### config.mk
export PLATFORM = ihp-sg13g2
export DESIGN_NAME = msg_frame_decoder
export DESIGN_NICKNAME = d
export VERILOG_FILES = /design/src/rtl/msg_frame_pkg.sv /design/src/rtl/msg_frame_buffer.sv /design/src/rtl/msg_frame_decoder.sv
export SDC_FILE = /design/constraint.sdc
export NUM_CORES = 1
export LEC_CHECK = 0
export BUFFER_PORTS_ARGS = -buffer_cell sg13g2_buf_2
export CAP_MARGIN = 20
export CORE_MARGIN = 25
export CORE_UTILIZATION = 29
export CTS_CLUSTER_SIZE = 7
export DETAILED_ROUTE_END_ITERATION = 12
export PLACE_DENSITY = 0.55
export SETUP_SLACK_MARGIN = 0.2
export SLEW_MARGIN = 0
export SYNTH_ARGS = -nofsm -noshare
export SYNTH_HDL_FRONTEND = slang
export SYNTH_HIERARCHICAL = 1
export SYNTH_SLANG_ARGS = --single-unit
### constraint.sdc
create_clock -name clk_50M -period 1.5 [get_ports clk_50M]
set_input_delay 0.225 -clock clk_50M [delete_from_list [all_inputs] [get_ports clk_50M]]
set_output_delay 0.225 -clock clk_50M [all_outputs]
set_load 0.01 [all_outputs]
### src/rtl/msg_frame_pkg.sv
// Shared character codes, result enums and FSM states for the message frame decoder.
package msg_frame_pkg;

  localparam logic [7:0] CH_I    = 8'h49;
  localparam logic [7:0] CH_F    = 8'h46;
  localparam logic [7:0] CH_M    = 8'h4D;
  localparam logic [7:0] CH_P    = 8'h50;
  localparam logic [7:0] CH_B    = 8'h42;
  localparam logic [7:0] CH_S    = 8'h53;
  localparam logic [7:0] CH_U    = 8'h55;
  localparam logic [7:0] CH_E    = 8'h45;
  localparam logic [7:0] CH_C    = 8'h43;
  localparam logic [7:0] CH_R    = 8'h52;
  localparam logic [7:0] CH_DASH = 8'h2D;
  localparam logic [7:0] CH_HASH = 8'h23;
  localparam logic [7:0] CH_ONE  = 8'h31;

  typedef enum logic [1:0] {
    MT_NONE = 2'd0,
    MT_IFM  = 2'd1,
    MT_PBM  = 2'd2
  } msg_type_t;

  typedef enum logic [1:0] {
    MU_EU = 2'd0,
    MU_CU = 2'd1,
    MU_RU = 2'd2,
    MU_SU = 2'd3
  } msg_unit_t;

  typedef enum logic [1:0] {
    ST_IDLE     = 2'd0,
    ST_DECODE   = 2'd1,
    ST_WAIT_ACK = 2'd2,
    ST_DISCARD  = 2'd3
  } state_t;

endpackage

### src/rtl/msg_frame_buffer.sv
// Frame byte store with write index; flags terminator and overflow on the incoming byte.
module msg_frame_buffer
  import msg_frame_pkg::*;
#(
  parameter int          MAX_LEN   = 12,
  parameter logic [7:0]  TERM_CHAR = CH_HASH,
  localparam int         IDX_W     = $clog2(MAX_LEN + 1)
) (
  input  logic                    clk_50M,
  input  logic                    rst_n,
  input  logic                    wr_en,
  input  logic                    idx_clr,
  input  logic [7:0]              wr_byte,
  output logic                    is_term,
  output logic                    term_hit,
  output logic                    ovf_hit,
  output logic [IDX_W-1:0]        idx,
  output logic [MAX_LEN-1:0][7:0] frame_buf
);

  assign is_term  = (wr_byte == TERM_CHAR);
  assign term_hit = wr_en && is_term;
  // Overflow is judged on the current index, before any increment, so idx never wraps.
  assign ovf_hit  = wr_en && !is_term && (idx == IDX_W'(MAX_LEN - 1));

  // NOTE: sequential state uses non-blocking assignments so every register sees pre-edge values.
  always_ff @(posedge clk_50M) begin
    if (!rst_n) begin
      idx <= '0;
    end else if (idx_clr || ovf_hit) begin
      idx <= '0;
    end else if (wr_en && !is_term) begin
      idx <= idx + 1'b1;
    end
  end

  // NOTE: the byte store has no reset; bytes are always written before the decoder reads them.
  always_ff @(posedge clk_50M) begin
    if (wr_en) begin
      frame_buf[idx] <= wr_byte;
    end
  end

endmodule

### src/rtl/msg_frame_decoder.sv
// Assembles UART bytes into frames and decodes IFM fault / PBM pick-block messages.
// Define MSG_FRAME_STRICT_EN to also require the dash separators and exact terminator position.
module msg_frame_decoder
  import msg_frame_pkg::*;
#(
  parameter int         MAX_LEN    = 12,
  parameter logic [7:0] TERM_CHAR  = CH_HASH,
  parameter int         NUM_BLOCKS = 4,
  localparam int        BL_W       = (NUM_BLOCKS > 1) ? $clog2(NUM_BLOCKS) : 1,
  localparam int        IDX_W      = $clog2(MAX_LEN + 1)
) (
  input  logic            clk_50M,
  input  logic            rst_n,
  input  logic [7:0]      rx_msg,
  input  logic            rx_complete,
  input  logic [3:0]      flag_clr,
  input  logic            msg_ack,
  output logic            EU_fault_flag,
  output logic            CU_fault_flag,
  output logic            RU_fault_flag,
  output logic            pick_block_flag,
  output logic [BL_W-1:0] block_location,
  output logic            msg_valid,
  output logic [1:0]      msg_type,
  output logic [1:0]      msg_unit,
  output logic            frame_ovf,
  output logic            rx_drop
);

  localparam logic [7:0] CH_LAST = 8'(8'h30 + NUM_BLOCKS);

  state_t                  state, state_next;
  logic                    is_term, term_hit, ovf_hit;
  logic [IDX_W-1:0]        idx;
  logic [MAX_LEN-1:0][7:0] frame_buf;

  // Flags packed as {pick, RU, CU, EU} to line up with flag_clr.
  logic [3:0]      flags_q, flags_next, flags_set;
  logic            valid_next, ovf_next, drop_next;
  msg_type_t       type_q, type_next, dec_type;
  msg_unit_t       unit_q, unit_next, dec_unit;
  logic [BL_W-1:0] loc_next, dec_loc;
  logic [3:0]      dec_set;
  logic            is_ifm, is_pbm, blk_ok, fmt_ok;
  logic            unused_bits;

  msg_frame_buffer #(
    .MAX_LEN   (MAX_LEN),
    .TERM_CHAR (TERM_CHAR)
  ) u_buffer (
    .clk_50M   (clk_50M),
    .rst_n     (rst_n),
    .wr_en     (rx_complete && (state == ST_IDLE)),
    .idx_clr   (state == ST_DECODE),
    .wr_byte   (rx_msg),
    .is_term   (is_term),
    .term_hit  (term_hit),
    .ovf_hit   (ovf_hit),
    .idx       (idx),
    .frame_buf (frame_buf)
  );

  assign is_ifm = (frame_buf[0] == CH_I) && (frame_buf[1] == CH_F) && (frame_buf[2] == CH_M);
  assign is_pbm = (frame_buf[0] == CH_P) && (frame_buf[1] == CH_B) && (frame_buf[2] == CH_M) &&
                  (frame_buf[4] == CH_S) && (frame_buf[5] == CH_U) && (frame_buf[7] == CH_B);
  assign blk_ok = (frame_buf[8] >= CH_ONE) && (frame_buf[8] <= CH_LAST);
  assign dec_loc = BL_W'(frame_buf[8] - CH_ONE);

`ifdef MSG_FRAME_STRICT_EN
  assign fmt_ok = (frame_buf[3] == CH_DASH) && (frame_buf[6] == CH_DASH) &&
                  (is_ifm ? (idx == IDX_W'(7))
                          : ((frame_buf[9] == CH_DASH) && (idx == IDX_W'(10))));
`else
  assign fmt_ok = 1'b1;
`endif

  // Buffer bytes past the decoded fields, and idx in the relaxed build, are intentionally unread.
  assign unused_bits = ^{frame_buf, idx};

  // NOTE: every always_comb output gets a default first so no path can infer a latch.
  always_comb begin
    dec_type = MT_NONE;
    dec_unit = MU_EU;
    dec_set  = 4'b0000;
    if (is_ifm) begin
      case (frame_buf[4])
        CH_E:    begin dec_type = MT_IFM; dec_unit = MU_EU; dec_set = 4'b0001; end
        CH_C:    begin dec_type = MT_IFM; dec_unit = MU_CU; dec_set = 4'b0010; end
        CH_R:    begin dec_type = MT_IFM; dec_unit = MU_RU; dec_set = 4'b0100; end
        default: dec_type = MT_NONE;
      endcase
    end else if (is_pbm && blk_ok) begin
      dec_type = MT_PBM;
      dec_unit = MU_SU;
      dec_set  = 4'b1000;
    end
    if (!fmt_ok) begin
      dec_type = MT_NONE;
      dec_unit = MU_EU;
      dec_set  = 4'b0000;
    end
  end

  always_comb begin
    state_next = state;
    valid_next = msg_valid;
    type_next  = type_q;
    unit_next  = unit_q;
    loc_next   = block_location;
    ovf_next   = 1'b0;
    drop_next  = 1'b0;
    flags_set  = 4'b0000;
    case (state)
      ST_IDLE: begin
        if (term_hit) begin
          state_next = ST_DECODE;
        end else if (ovf_hit) begin
          ovf_next   = 1'b1;
          state_next = ST_DISCARD;
        end
      end
      ST_DISCARD: begin
        if (rx_complete && is_term) state_next = ST_IDLE;
      end
      ST_DECODE: begin
        drop_next  = rx_complete;
        valid_next = 1'b1;
        type_next  = dec_type;
        unit_next  = dec_unit;
        flags_set  = dec_set;
        if (dec_set[3]) loc_next = dec_loc;
        state_next = ST_WAIT_ACK;
      end
      ST_WAIT_ACK: begin
        drop_next = rx_complete;
        if (msg_ack) begin
          valid_next = 1'b0;
          state_next = ST_IDLE;
        end
      end
      default: state_next = ST_IDLE;
    endcase
    // A set in the same cycle as its clear wins.
    flags_next = flags_set | (flags_q & ~flag_clr);
  end

  always_ff @(posedge clk_50M) begin
    if (!rst_n) begin
      state          <= ST_IDLE;
      flags_q        <= '0;
      block_location <= '0;
      msg_valid      <= 1'b0;
      type_q         <= MT_NONE;
      unit_q         <= MU_EU;
      frame_ovf      <= 1'b0;
      rx_drop        <= 1'b0;
    end else begin
      state          <= state_next;
      flags_q        <= flags_next;
      block_location <= loc_next;
      msg_valid      <= valid_next;
      type_q         <= type_next;
      unit_q         <= unit_next;
      frame_ovf      <= ovf_next;
      rx_drop        <= drop_next;
    end
  end

  assign {pick_block_flag, RU_fault_flag, CU_fault_flag, EU_fault_flag} = flags_q;
  assign msg_type = type_q;
  assign msg_unit = unit_q;

endmodule

### ihp-sg13g2_excerpts/config.mk
# From ihp-sg13g2/config.mk (excerpt)
# The design's config.mk overrides what is set with ?=.
export DONT_USE_CELLS += \
sg13g2_lgcp_1 \
sg13g2_sighold \
sg13g2_slgcp_1 \
sg13g2_dfrbp_2
export IO_PLACER_V ?= Metal2
export IO_PLACER_H ?= Metal3
export MIN_ROUTING_LAYER    ?= Metal2
export MAX_ROUTING_LAYER    ?= Metal5
### ihp-sg13g2_excerpts/tech.lef
# From ihp-sg13g2/lef/sg13g2_tech.lef (excerpt)
LAYER Metal2
  TYPE ROUTING ;
  DIRECTION VERTICAL ;
  PITCH 0.48 ;
  WIDTH 0.20 ;
END Metal2
LAYER Metal3
  TYPE ROUTING ;
  DIRECTION HORIZONTAL ;
  PITCH 0.42 ;
  WIDTH 0.20 ;
END Metal3
LAYER Metal4
  TYPE ROUTING ;
  DIRECTION VERTICAL ;
  PITCH 0.48 ;
  WIDTH 0.20 ;
END Metal4
LAYER Metal5
  TYPE ROUTING ;
  DIRECTION HORIZONTAL ;
  PITCH 0.42 ;
  WIDTH 0.20 ;
END Metal5
# From ihp-sg13g2/lef/sg13g2_stdcell.lef (excerpt)
SITE CoreSite
  CLASS CORE ;
  SIZE 0.48 BY 3.78 ;
END CoreSite
### ihp-sg13g2_excerpts/setRC.tcl
# From ihp-sg13g2/setRC.tcl (excerpt)
# Resistance in kohm and capacitance in pF, per um of wire. Final timing uses extracted values instead.
set_layer_rc -layer Metal2 -resistance 2.53519E-03 -capacitance 1.69121E-04
set_layer_rc -layer Metal3 -resistance 1.54329E-03 -capacitance 1.82832E-04
set_layer_rc -layer Metal4 -resistance 6.31424E-04 -capacitance 1.66454E-04
set_layer_rc -layer Metal5 -resistance 6.84051E-04 -capacitance 8.57431E-05
set_wire_rc -signal -resistance 2.07259E-03 -capacitance 1.73072E-04
set_wire_rc -clock -resistance 2.48603E-03 -capacitance 1.44812E-04
### ihp-sg13g2_excerpts/cells.lib
/* An excerpt, not the whole library; the values are those that the flow read. It holds, for a
   selection of cell families, the type with the most instances after synthesis of the first run. It
   also covers part of the worst setup path after synthesis of the first run. Delay tables are given
   for some arcs of that path, cut to the rows and columns near its slews and loads. Where several
   tables fit an arc's edges, the slowest sets its delay; tables that set no delay on this path are
   left out. The other tables are samples, cut to their first index points. Everything else is left
   out. */
/* ihp-sg13g2/lib/sg13g2_stdcell_typ_1p20V_25C.lib */
library (sg13g2_stdcell_typ_1p20V_25C) {
  delay_model : table_lookup;
  capacitive_load_unit (1,pf);
  leakage_power_unit : "1pW";
  time_unit : "1ns";
  voltage_unit : "1V";
  nom_temperature : 25;
  nom_voltage : 1.2;
  operating_conditions (sg13g2_stdcell_typ_1p20V_25C) {
    process : 1;
    temperature : 25;
    voltage : 1.2;
  }
  power_lut_template (POWER_7x7ds1) {
    variable_1 : input_transition_time;
    variable_2 : total_output_net_capacitance;
  }
  lu_table_template (TIMING_DELAY_7x7ds1) {
    variable_1 : input_net_transition;
    variable_2 : total_output_net_capacitance;
  }
  power_lut_template (passive_POWER_7x1ds1) {
    variable_1 : input_transition_time;
  }
  cell (sg13g2_a21oi_1) {
    area : 9.072;
    cell_leakage_power : 114.477;
    pin (Y) {
      direction : "output";
      function : "!((A1*A2)+B1)";
      max_capacitance : 0.3;
    }
    pin (A1) {
      direction : "input";
      capacitance : 0.00301392;
    }
    pin (A2) {
      direction : "input";
      capacitance : 0.00304949;
    }
    pin (B1) {
      direction : "input";
      capacitance : 0.00287829;
    }
  }
  cell (sg13g2_and2_1) {
    area : 9.072;
    pin (X) {
      direction : "output";
      function : "(A*B)";
      max_capacitance : 0.3;
      timing () {
        related_pin : "B";
        timing_sense : positive_unate;
        timing_type : combinational;
        cell_rise (TIMING_DELAY_7x7ds1) {
          index_1 ("0.0186, 0.0966");
          index_2 ("0.001, 0.0234");
          values ( \
            "0.0708644, 0.139707", \
            "0.101782, 0.171414" \
          );
        }
      }
    }
    pin (A) {
      direction : "input";
      capacitance : 0.00254256;
    }
    pin (B) {
      direction : "input";
      capacitance : 0.00253612;
    }
  }
  cell (sg13g2_dfrbpq_1) {
    area : 48.9888;
    cell_leakage_power : 510.516;
    pin (Q) {
      direction : "output";
      function : "IQ";
      max_capacitance : 0.3;
      timing () {
        related_pin : "CLK";
        timing_sense : non_unate;
        timing_type : rising_edge;
        cell_fall (TIMING_DELAY_7x7ds1) {
          index_1 ("0.0186, 0.0966, 0.174");
          index_2 ("0.001, 0.0234, 0.039");
          values ( \
            "0.154285, 0.209118, 0.243731", \
            "0.191894, 0.246853, 0.281603", \
            "0.217177, 0.272107, 0.306819" \
          );
        }
      }
    }
    pin (CLK) {
      direction : "input";
      capacitance : 0.00276968;
      internal_power () {
        rise_power (passive_POWER_7x1ds1) {
          index_1 ("0.0186, 0.0966, 0.174");
          values ( \
            "0.0110468, 0.0106605, 0.0106869" \
          );
        }
      }
    }
    pin (D) {
      direction : "input";
      capacitance : 0.00141962;
    }
    pin (RESET_B) {
      direction : "input";
      capacitance : 0.00508666;
    }
    ff (IQ,IQN) {
      clear : "RESET_B'";
      clocked_on : "CLK";
      next_state : "D";
    }
  }
  cell (sg13g2_mux2_1) {
    area : 18.144;
    cell_leakage_power : 246.339;
    pin (X) {
      direction : "output";
      function : "(!S*A0)+(S*A1)";
      max_capacitance : 0.3;
      internal_power () {
        related_pin : "S";
        rise_power (POWER_7x7ds1) {
          index_1 ("0.0186, 0.0966");
          index_2 ("0.001, 0.0234, 0.039");
          values ( \
            "0.00907677, 0.00945737, 0.00948487", \
            "0.00898543, 0.00934673, 0.00940513" \
          );
        }
      }
    }
    pin (A0) {
      direction : "input";
      capacitance : 0.00278055;
    }
    pin (A1) {
      direction : "input";
      capacitance : 0.00288461;
    }
    pin (S) {
      direction : "input";
      capacitance : 0.00505031;
    }
  }
  cell (sg13g2_mux2_2) {
    area : 19.9584;
    pin (X) {
      direction : "output";
      function : "(!S*A0)+(S*A1)";
      max_capacitance : 0.6;
      timing () {
        related_pin : "S";
        timing_sense : negative_unate;
        timing_type : combinational;
        when : "(A0 * !A1)";
        cell_fall (TIMING_DELAY_7x7ds1) {
          index_1 ("0.0966, 0.174, 0.3294");
          index_2 ("0.001, 0.0468");
          values ( \
            "0.193317, 0.272163", \
            "0.214624, 0.293276", \
            "0.245266, 0.323874" \
          );
        }
      }
    }
    pin (A0) {
      direction : "input";
      capacitance : 0.00277208;
    }
    pin (A1) {
      direction : "input";
      capacitance : 0.00287527;
    }
    pin (S) {
      direction : "input";
      capacitance : 0.00504218;
    }
  }
  cell (sg13g2_nand2_1) {
    area : 7.2576;
    cell_leakage_power : 81.2456;
    pin (Y) {
      direction : "output";
      function : "!(A*B)";
      max_capacitance : 0.3;
    }
    pin (A) {
      direction : "input";
      capacitance : 0.00288593;
    }
    pin (B) {
      direction : "input";
      capacitance : 0.00297812;
    }
  }
  cell (sg13g2_nand2_2) {
    area : 10.8864;
    pin (Y) {
      direction : "output";
      function : "!(A*B)";
      max_capacitance : 0.6;
      timing () {
        related_pin : "B";
        timing_sense : negative_unate;
        timing_type : combinational;
        cell_fall (TIMING_DELAY_7x7ds1) {
          index_1 ("0.0186, 0.0966, 0.174");
          index_2 ("0.001, 0.0468, 0.078");
          values ( \
            "0.0335398, 0.133185, 0.199677", \
            "0.0573555, 0.170153, 0.237361", \
            "0.0707263, 0.201703, 0.271956" \
          );
        }
      }
    }
    pin (A) {
      direction : "input";
      capacitance : 0.00559162;
    }
    pin (B) {
      direction : "input";
      capacitance : 0.00571313;
    }
  }
  cell (sg13g2_nor2_1) {
    area : 7.2576;
    pin (Y) {
      direction : "output";
      function : "!(A+B)";
      max_capacitance : 0.3;
      timing () {
        related_pin : "B";
        timing_sense : negative_unate;
        timing_type : combinational;
        cell_rise (TIMING_DELAY_7x7ds1) {
          index_1 ("0.0186, 0.0966");
          index_2 ("0.001, 0.0234");
          values ( \
            "0.0354437, 0.167884", \
            "0.0583183, 0.203188" \
          );
        }
      }
    }
    pin (A) {
      direction : "input";
      capacitance : 0.00304068;
    }
    pin (B) {
      direction : "input";
      capacitance : 0.00291906;
    }
  }
  cell (sg13g2_nor2b_1) {
    area : 9.072;
    cell_leakage_power : 130.258;
    pin (Y) {
      direction : "output";
      function : "!(A+!B_N)";
      max_capacitance : 0.3;
    }
    pin (A) {
      direction : "input";
      capacitance : 0.00292348;
    }
    pin (B_N) {
      direction : "input";
      capacitance : 0.00226593;
    }
  }
  cell (sg13g2_nor3_2) {
    area : 16.3296;
    pin (Y) {
      direction : "output";
      function : "!(A+B+C)";
      max_capacitance : 0.6;
      timing () {
        related_pin : "C";
        timing_sense : negative_unate;
        timing_type : combinational;
        cell_rise (TIMING_DELAY_7x7ds1) {
          index_1 ("0.0186, 0.0966");
          index_2 ("0.001, 0.0468");
          values ( \
            "0.0462979, 0.253526", \
            "0.0695274, 0.282839" \
          );
        }
      }
    }
    pin (A) {
      direction : "input";
      capacitance : 0.00575969;
    }
    pin (B) {
      direction : "input";
      capacitance : 0.0057518;
    }
    pin (C) {
      direction : "input";
      capacitance : 0.00557185;
    }
  }
}
Use of the excerpt's cells after synthesis of the first run
- cells by type (cell type ; number ; area (um^2)):
    dfrbpq_1 ; 115 ; 5633.7
    mux2_1 ; 91 ; 1651.1
    a21oi_1 ; 14 ; 127.0
    nor2b_1 ; 13 ; 117.9
    nand2_1 ; 11 ; 79.8
    nor2_1 ; 11 ; 79.8
    mux2_2 ; 7 ; 139.7
    nor3_2 ; 4 ; 65.3
    and2_1 ; 4 ; 36.3
    nand2_2 ; 1 ; 10.9
    other types (23) ; 93 ; 921.6
    total ; 364 ; 8863.2

Worst setup path after synthesis of the first run, arc by arc
OpenSTA, ideal clock, no wires.
- kind: register -> register
- launch clock arrival: 0.0000 ns
- arc by arc (cell type ; timing arc ; transitions ; slew at the input (ns) ; output load (pF) ; cell delay (ns) ; arrival at the output (ns)):
    dfrbpq_1 ; CLK to Q ; rise to fall ; 0.0000 ; 0.0191 ; 0.1896 ; 0.1896
    nor2_1 ; B to Y ; fall to rise ; 0.0664 ; 0.0084 ; 0.0960 ; 0.2856
    and2_1 ; B to X ; rise to rise ; 0.0944 ; 0.0211 ; 0.1634 ; 0.4490
    nor2b_2 ; B_N to Y ; rise to rise ; 0.0969 ; 0.0090 ; 0.1405 ; 0.5895
    nand2_2 ; B to Y ; rise to fall ; 0.0635 ; 0.0222 ; 0.0968 ; 0.6863
    nor3_2 ; C to Y ; fall to rise ; 0.0795 ; 0.0407 ; 0.2482 ; 0.9346
    mux2_2 ; S to X ; rise to fall ; 0.2862 ; 0.0014 ; 0.2375 ; 1.1721
- arrival time: 1.1721 ns
- required time: 1.3767 ns
- slack: 0.2047 ns

==> results.cfg, run 1 <==
[yosys]
yosys_warnings = 4
synth_area_per_cell_um2 = 21.93
synth_cells = 279
synth_area_mm2 = 0.006118

[clock_tree]
htreeDepth = 4
clk_pin_slew_ns = 0.03
cts.sinks = 75
clockRootBuffer = buf_8
numCtsBuffers = 17
clock_latency_ns = 0.29
clock_path_buffers = 2
cts_tree = built

[floorplanning]
initial_core_util_pct = 29.48
die_area_mm2 = 0.03812
io_pins = 29
die_h_um = 195.3
dieWidth_um = 195.3
fp-row-count = 38
core-area_mm2 = 0.02075
tap_cells = 0

[setup_path]
r2r-start = state[0]$_SDFFE_PN0P_
critPathCapture = u_buffer/frame_buf[4]$_DFFE_PP_
required_ns = 1.67
crit_type = reg2reg
reg2regPathDepth = 7
crit_start = state[0]$_SDFFE_PN0P_
end_kind = flop
path_max_fanout = 8
reg2reg_slack_ns = 0.28
crit_path_start_kind = flop
r2r_end = u_buffer/frame_buf[4]$_DFFE_PP_
crit_arrival_ns = 1.39

[routing]
wl_metal2_um = 4934
initialDrtViolationCount = 65
post_drt_wl_per_cell_um = 25.37
drtPass1Iterations = 4
wl_metal4_um = 104
viasPerCell = 5.460
drc = 0
wl_um = 10580
vias = 2277
postRouteAntennaNets = 0
wl_metal3_um = 5538

[grt]
grt_use_total_pct = 3.843
grt_max_degree = 17
grt-ovfl-total = 0
grt_antenna_before_repair = 0
grt_pass1_wl_um = 16310
grt_pass1_vias = 2523

[run]
cap_violations = 0

[layout]
nets = 430
drive_gt1_share_pct = 20.86
area_delta_synth_final_pct = 29.06
antenna_cells = 0

[timing]
tns_ns = 0
final.period_utilization_pct = 81.28
min_period_ns = 1.219
hold_slack_ns = 0.1069
slew_viol_final = 0
hold_viol = 0
fmax_mhz = 820.2
slew_headroom_pct = 89.78
rsz0062_at_grt = yes
setup-violations-final = 0
skew_ns = 0.003118
drv_fanout = 1
worst_pin_slew_ns = 0.2564

[placement]
place_congestion = 0.4879
portBuffers = 28
dp_hpwl_um = 7733

[status]
failed_checks = fanout limit
outcome = finished with violations

[pwr]
p_leak_nw = 850.6
vdd_ir_drop_max_mv = 6.928
p_per_area_mw_per_mm2 = 715.1

[worst_hold_path]
worstHoldStart = rx_complete
hold_path_class = in2reg
[sequential cells by signal, indices dropped and copies added (netlist names)]
| signal | flops |
|---|---|
| block_location | 2 |
| rx_drop | 1 |
| msg_valid | 1 |
| state | 2 |
| msg_unit | 2 |
| u_buffer/idx | 4 |
| msg_type | 2 |
| frame_ovf | 1 |
| flags_q | 4 |
| u_buffer/frame_buf | 56 |
[worst min path at each step]
stage | to | slack [ns] | cells after the start
final | rx_drop$_SDFF_PN0_ | 0.11 | 3
after global routing | rx_drop$_SDFF_PN0_ | 0.10 | 3
after CTS | rx_drop$_SDFF_PN0_ | 0.09 | 3
after detailed placement | msg_type[1]$_SDFFE_PN0P_ | 0.29 | 2
after global placement | flags_q[1]$_SDFF_PN0_ | 0.29 | 2
after floorplan | u_buffer/frame_buf[13]$_DFFE_PP_ | 0.30 | 1
[placed cells by master (no fill, tap or decap), drive strengths merged, types with 3 or more instances in the layout]
cell,instances
tiehi,75
dfrbpq,75
buf,73
mux2,58
nor2,15
a21oi,14
nor2b,14
inv,14
nand2,12
nand2b,11
nand4,9
nand3,8
o21ai,7
nor4,6
nor3,6
or4,4
and2,4
a22oi,3
[layout make-up]
cell class	count	area, um^2
Clock buffer	17	749.3
Clock inverter	5	27.22
Fill cell	1289	12860
Inverter	9	52.62
Multi-Input combinational cell	180	2322
Sequential cell	75	3680
Tie cell	75	544.3
Timing Repair Buffer	56	520.7
[where the power goes]
part / total [W] / switching (W) / internal, W
combinational: 0.000309 / 0.000126 / 0.000182
sequential: 0.00308 / 0.0000873 / 0.00299
clock: 0.00226 / 0.000656 / 0.00160
[per-stage QoR]
stage          setup WS (ns)  utilization, %  power [W]  instance area (um^2)  cells
2_1_floorplan         0.2139               -   0.003305                  6648    352
3_3_place_gp          0.1149           33.72   0.003391                  6998    390
3_5_place_dp          0.1008           33.72   0.003397                  6998    390
4_1_cts               0.2242           37.74   0.005680                  7833    414
5_1_grt               0.1520           38.05   0.005803                  7896    417
6_report              0.2808           38.05   0.005647                  7896    417
[per-layer routing]
metal | vias to the layer above | global-route usage (%) | part of all wire (%)
Metal5 | - | 0 | 0.0095
Metal4 | 2 | 0.05720 | 0.98
Metal3 | 23 | 7.517 | 52
Metal2 | 1017 | 7.779 | 47
Metal1 | 1235 | - | -
[repair_timing]
item / CTS / global route
endpoints found under the setup margin: 51 / 48
resized for setup: 6 / 9
hold buffers: 0 / 0
endpoints found under the hold margin: 0 / 0
pin swaps: 4 / 9
setup buffers: 2 / 3
[worst max-delay path, cell delays in order, from the launching register on]
cell      delay, ns
dfrbpq_2       0.20
nor2_2         0.08
and2_2         0.16
nor2b_2        0.13
nand2_2        0.10
nor3_2         0.08
buf_4          0.15
mux2_2         0.19
Power figures use the tool's default switching activity.
==> run 2, diff against run 1 <==
Settings changed: PLACE_DENSITY 0.55 to 0.57.
Clock period 1.5 ns to 1.1 ns, I/O delays scaled along.
==> results.cfg, run 2 (synthesis results as in run 1) <==
[layout]
fillers = 1291
nets = 477
final_common_cell = tiehi
antenna_cells = 0
design_area_mm2 = 0.008464
drive_gt1_share_pct = 22.62
top_regs = u_buffer/frame_buf (56), flags_q (4), u_buffer/idx (4)
final_cell_mix = tiehi, dfrbpq_1, buf_1, mux2_1, buf_2
regMostFlops = u_buffer/frame_buf
final_core_utilization_pct = 40.79
area_delta_synth_final_pct = 38.35
largest_reg_flops = 56

[setup_path]
reg2reg_slack_ns = -0.08
cpMaxStageDelayCell = dfrbpq_1
r2r_end = block_location[1]$_SDFFE_PN0P_
r2r-start = u_buffer/frame_buf[6]$_DFFE_PP_
crit_type = reg2reg
crit_path_start_kind = flop
reg2regPathDepth = 7
end_kind = flop
crit_start = u_buffer/frame_buf[6]$_DFFE_PP_
path_max_fanout = 5
slowest_delay_ns = 0.18
crit_buf_inv = 2
crit_arrival_ns = 1.36
cpLargestDelayFamily = simple AND/OR/NAND/NOR gates
crit_chain = nor2b_2, nand4_1, buf_2, nor4_2, nand3_1, buf_4, mux2_1
required_ns = 1.27

[floorplanning]
initial_core_util_pct = 29.48
core-area_mm2 = 0.02075
io_pins = 29
fp-row-count = 38
dieWidth_um = 195.3
die_area_mm2 = 0.03812
die_h_um = 195.3
tap_cells = 0

[timing]
skew_ns = 0.006642
slew_viol_final = 0
setup-violations-final = 57
hold_slack_ns = 0.08388
drv_fanout = 1
fmax_mhz = 845.9
worst_pin_slew_ns = 0.2546
final.period_utilization_pct = 107.5
hold_viol = 0
timing.final.ws_setup_ns = -0.08214
slew_headroom_pct = 89.85
rsz0062_at_grt = yes
min_period_ns = 1.182

[run]
cap_violations = 0

[grt]
grt-ovfl-total = 0
grt_pass1_vias = 2770
grt_pass1_wl_um = 17600
grt_antenna_before_repair = 0
grt_use_total_pct = 4.072
grt_max_degree = 17

[worst_hold_path]
worstHoldPathCells = 3
hold_path_class = in2reg
worstHoldStart = flag_clr[1]
hold_path_end = flags_q[1]$_SDFF_PN0_

[placement]
pre_cts_ws_ns = -0.1190
place_congestion = 0.4817
dp_hpwl_um = 8093
postPlaceCellArea_mm2 = 0.007488
portBuffers = 28

[clock_tree]
cts.sinks = 75
cts-hold-fix-buffers = 0
clockRootBuffer = buf_8
clock_path_buffers = 2
clock_latency_ns = 0.29
htreeDepth = 4
numCtsBuffers = 17
clk_pin_slew_ns = 0.03
cts_tree = built

[pwr]
p_per_area_mw_per_mm2 = 935.8
p_leak_nw = 815.3
vdd_ir_drop_max_mv = 15.45

[routing]
drc = 0
drtPass1Iterations = 4
vias = 2457
initialDrtViolationCount = 73
viasPerCell = 5.195
postRouteAntennaNets = 0
wl_um = 10870
post_drt_wl_per_cell_um = 22.99

[status]
failed_checks = fanout limit, setup timing
outcome = finished with violations
-- run 2: cell count changes in the layout (fill, tap and decap cells not counted), sizes merged --
cell  delta
buf     +56
-- run 2: power by group --
part           internal [W]  total [W]  switching [W]
clock network       0.00228    0.00321       0.000929
logic              0.000318   0.000528       0.000210
registers           0.00408    0.00419       0.000101
-- run 2: timing repair --
action | 4_1_cts | 5_1_grt
setup buffers | 4 | 2
resized for setup | 9 | 10
cloned | 0 | 0
pin swaps | 11 | 12
endpoints found under the setup margin | 71 | 73
-- run 2: worst max-delay path by stage --
stage / endpoint / cells past startpoint
4_1_cts: block_location[1]$_SDFFE_PN0P_ / 7
3_3_place_gp: block_location[0]$_SDFFE_PN0P_ / 7
3_5_place_dp: block_location[1]$_SDFFE_PN0P_ / 7
2_1_floorplan: u_buffer/frame_buf[32]$_DFFE_PP_ / 6
5_1_grt: block_location[0]$_SDFFE_PN0P_ / 7
6_report: block_location[1]$_SDFFE_PN0P_ / 7
-- run 2: metal layers --
metal | up-vias | track usage (%) | wire (um)
Metal1 | 1343 | - | -
Metal2 | 1101 | 8.797 | 5424
Metal3 | 13 | 7.579 | 5402
Metal4 | 0 | 0 | 48
Metal5 | - | 0 | 0
-- run 2: area by class of cell --
class	count	area [um^2]	share of cell area [%]
clock inverter	5	27.22	0.3215
sequential	75	3683	43.52
clock buffer	26	814.7	9.625
timing repair buffer	103	967.1	11.43
tie	75	544.3	6.431
multi-input combinational	180	2375	28.06
inverter	9	52.62	0.6217
-- run 2: tightest hold or removal path, delay by kind of cell --
| kind | cells | cell delay, ns |
|---|---|---|
| AND/OR/NAND/NOR | 1 | 0.06 |
| AO/OA/AOI/OAI | 1 | 0.06 |
| buffers and inverters | 1 | 0.05 |
-- run 2: per-stage QoR --
step	instances	TNS (ns)	power (W)
3_3_place_gp	436	-0.6939	0.004697
2_1_floorplan	352	-2.578	0.004516
6_report	473	-1.255	0.007921
5_1_grt	473	-5.540	0.008178
4_1_cts	471	-0.9565	0.007959
3_5_place_dp	436	-1.557	0.004711
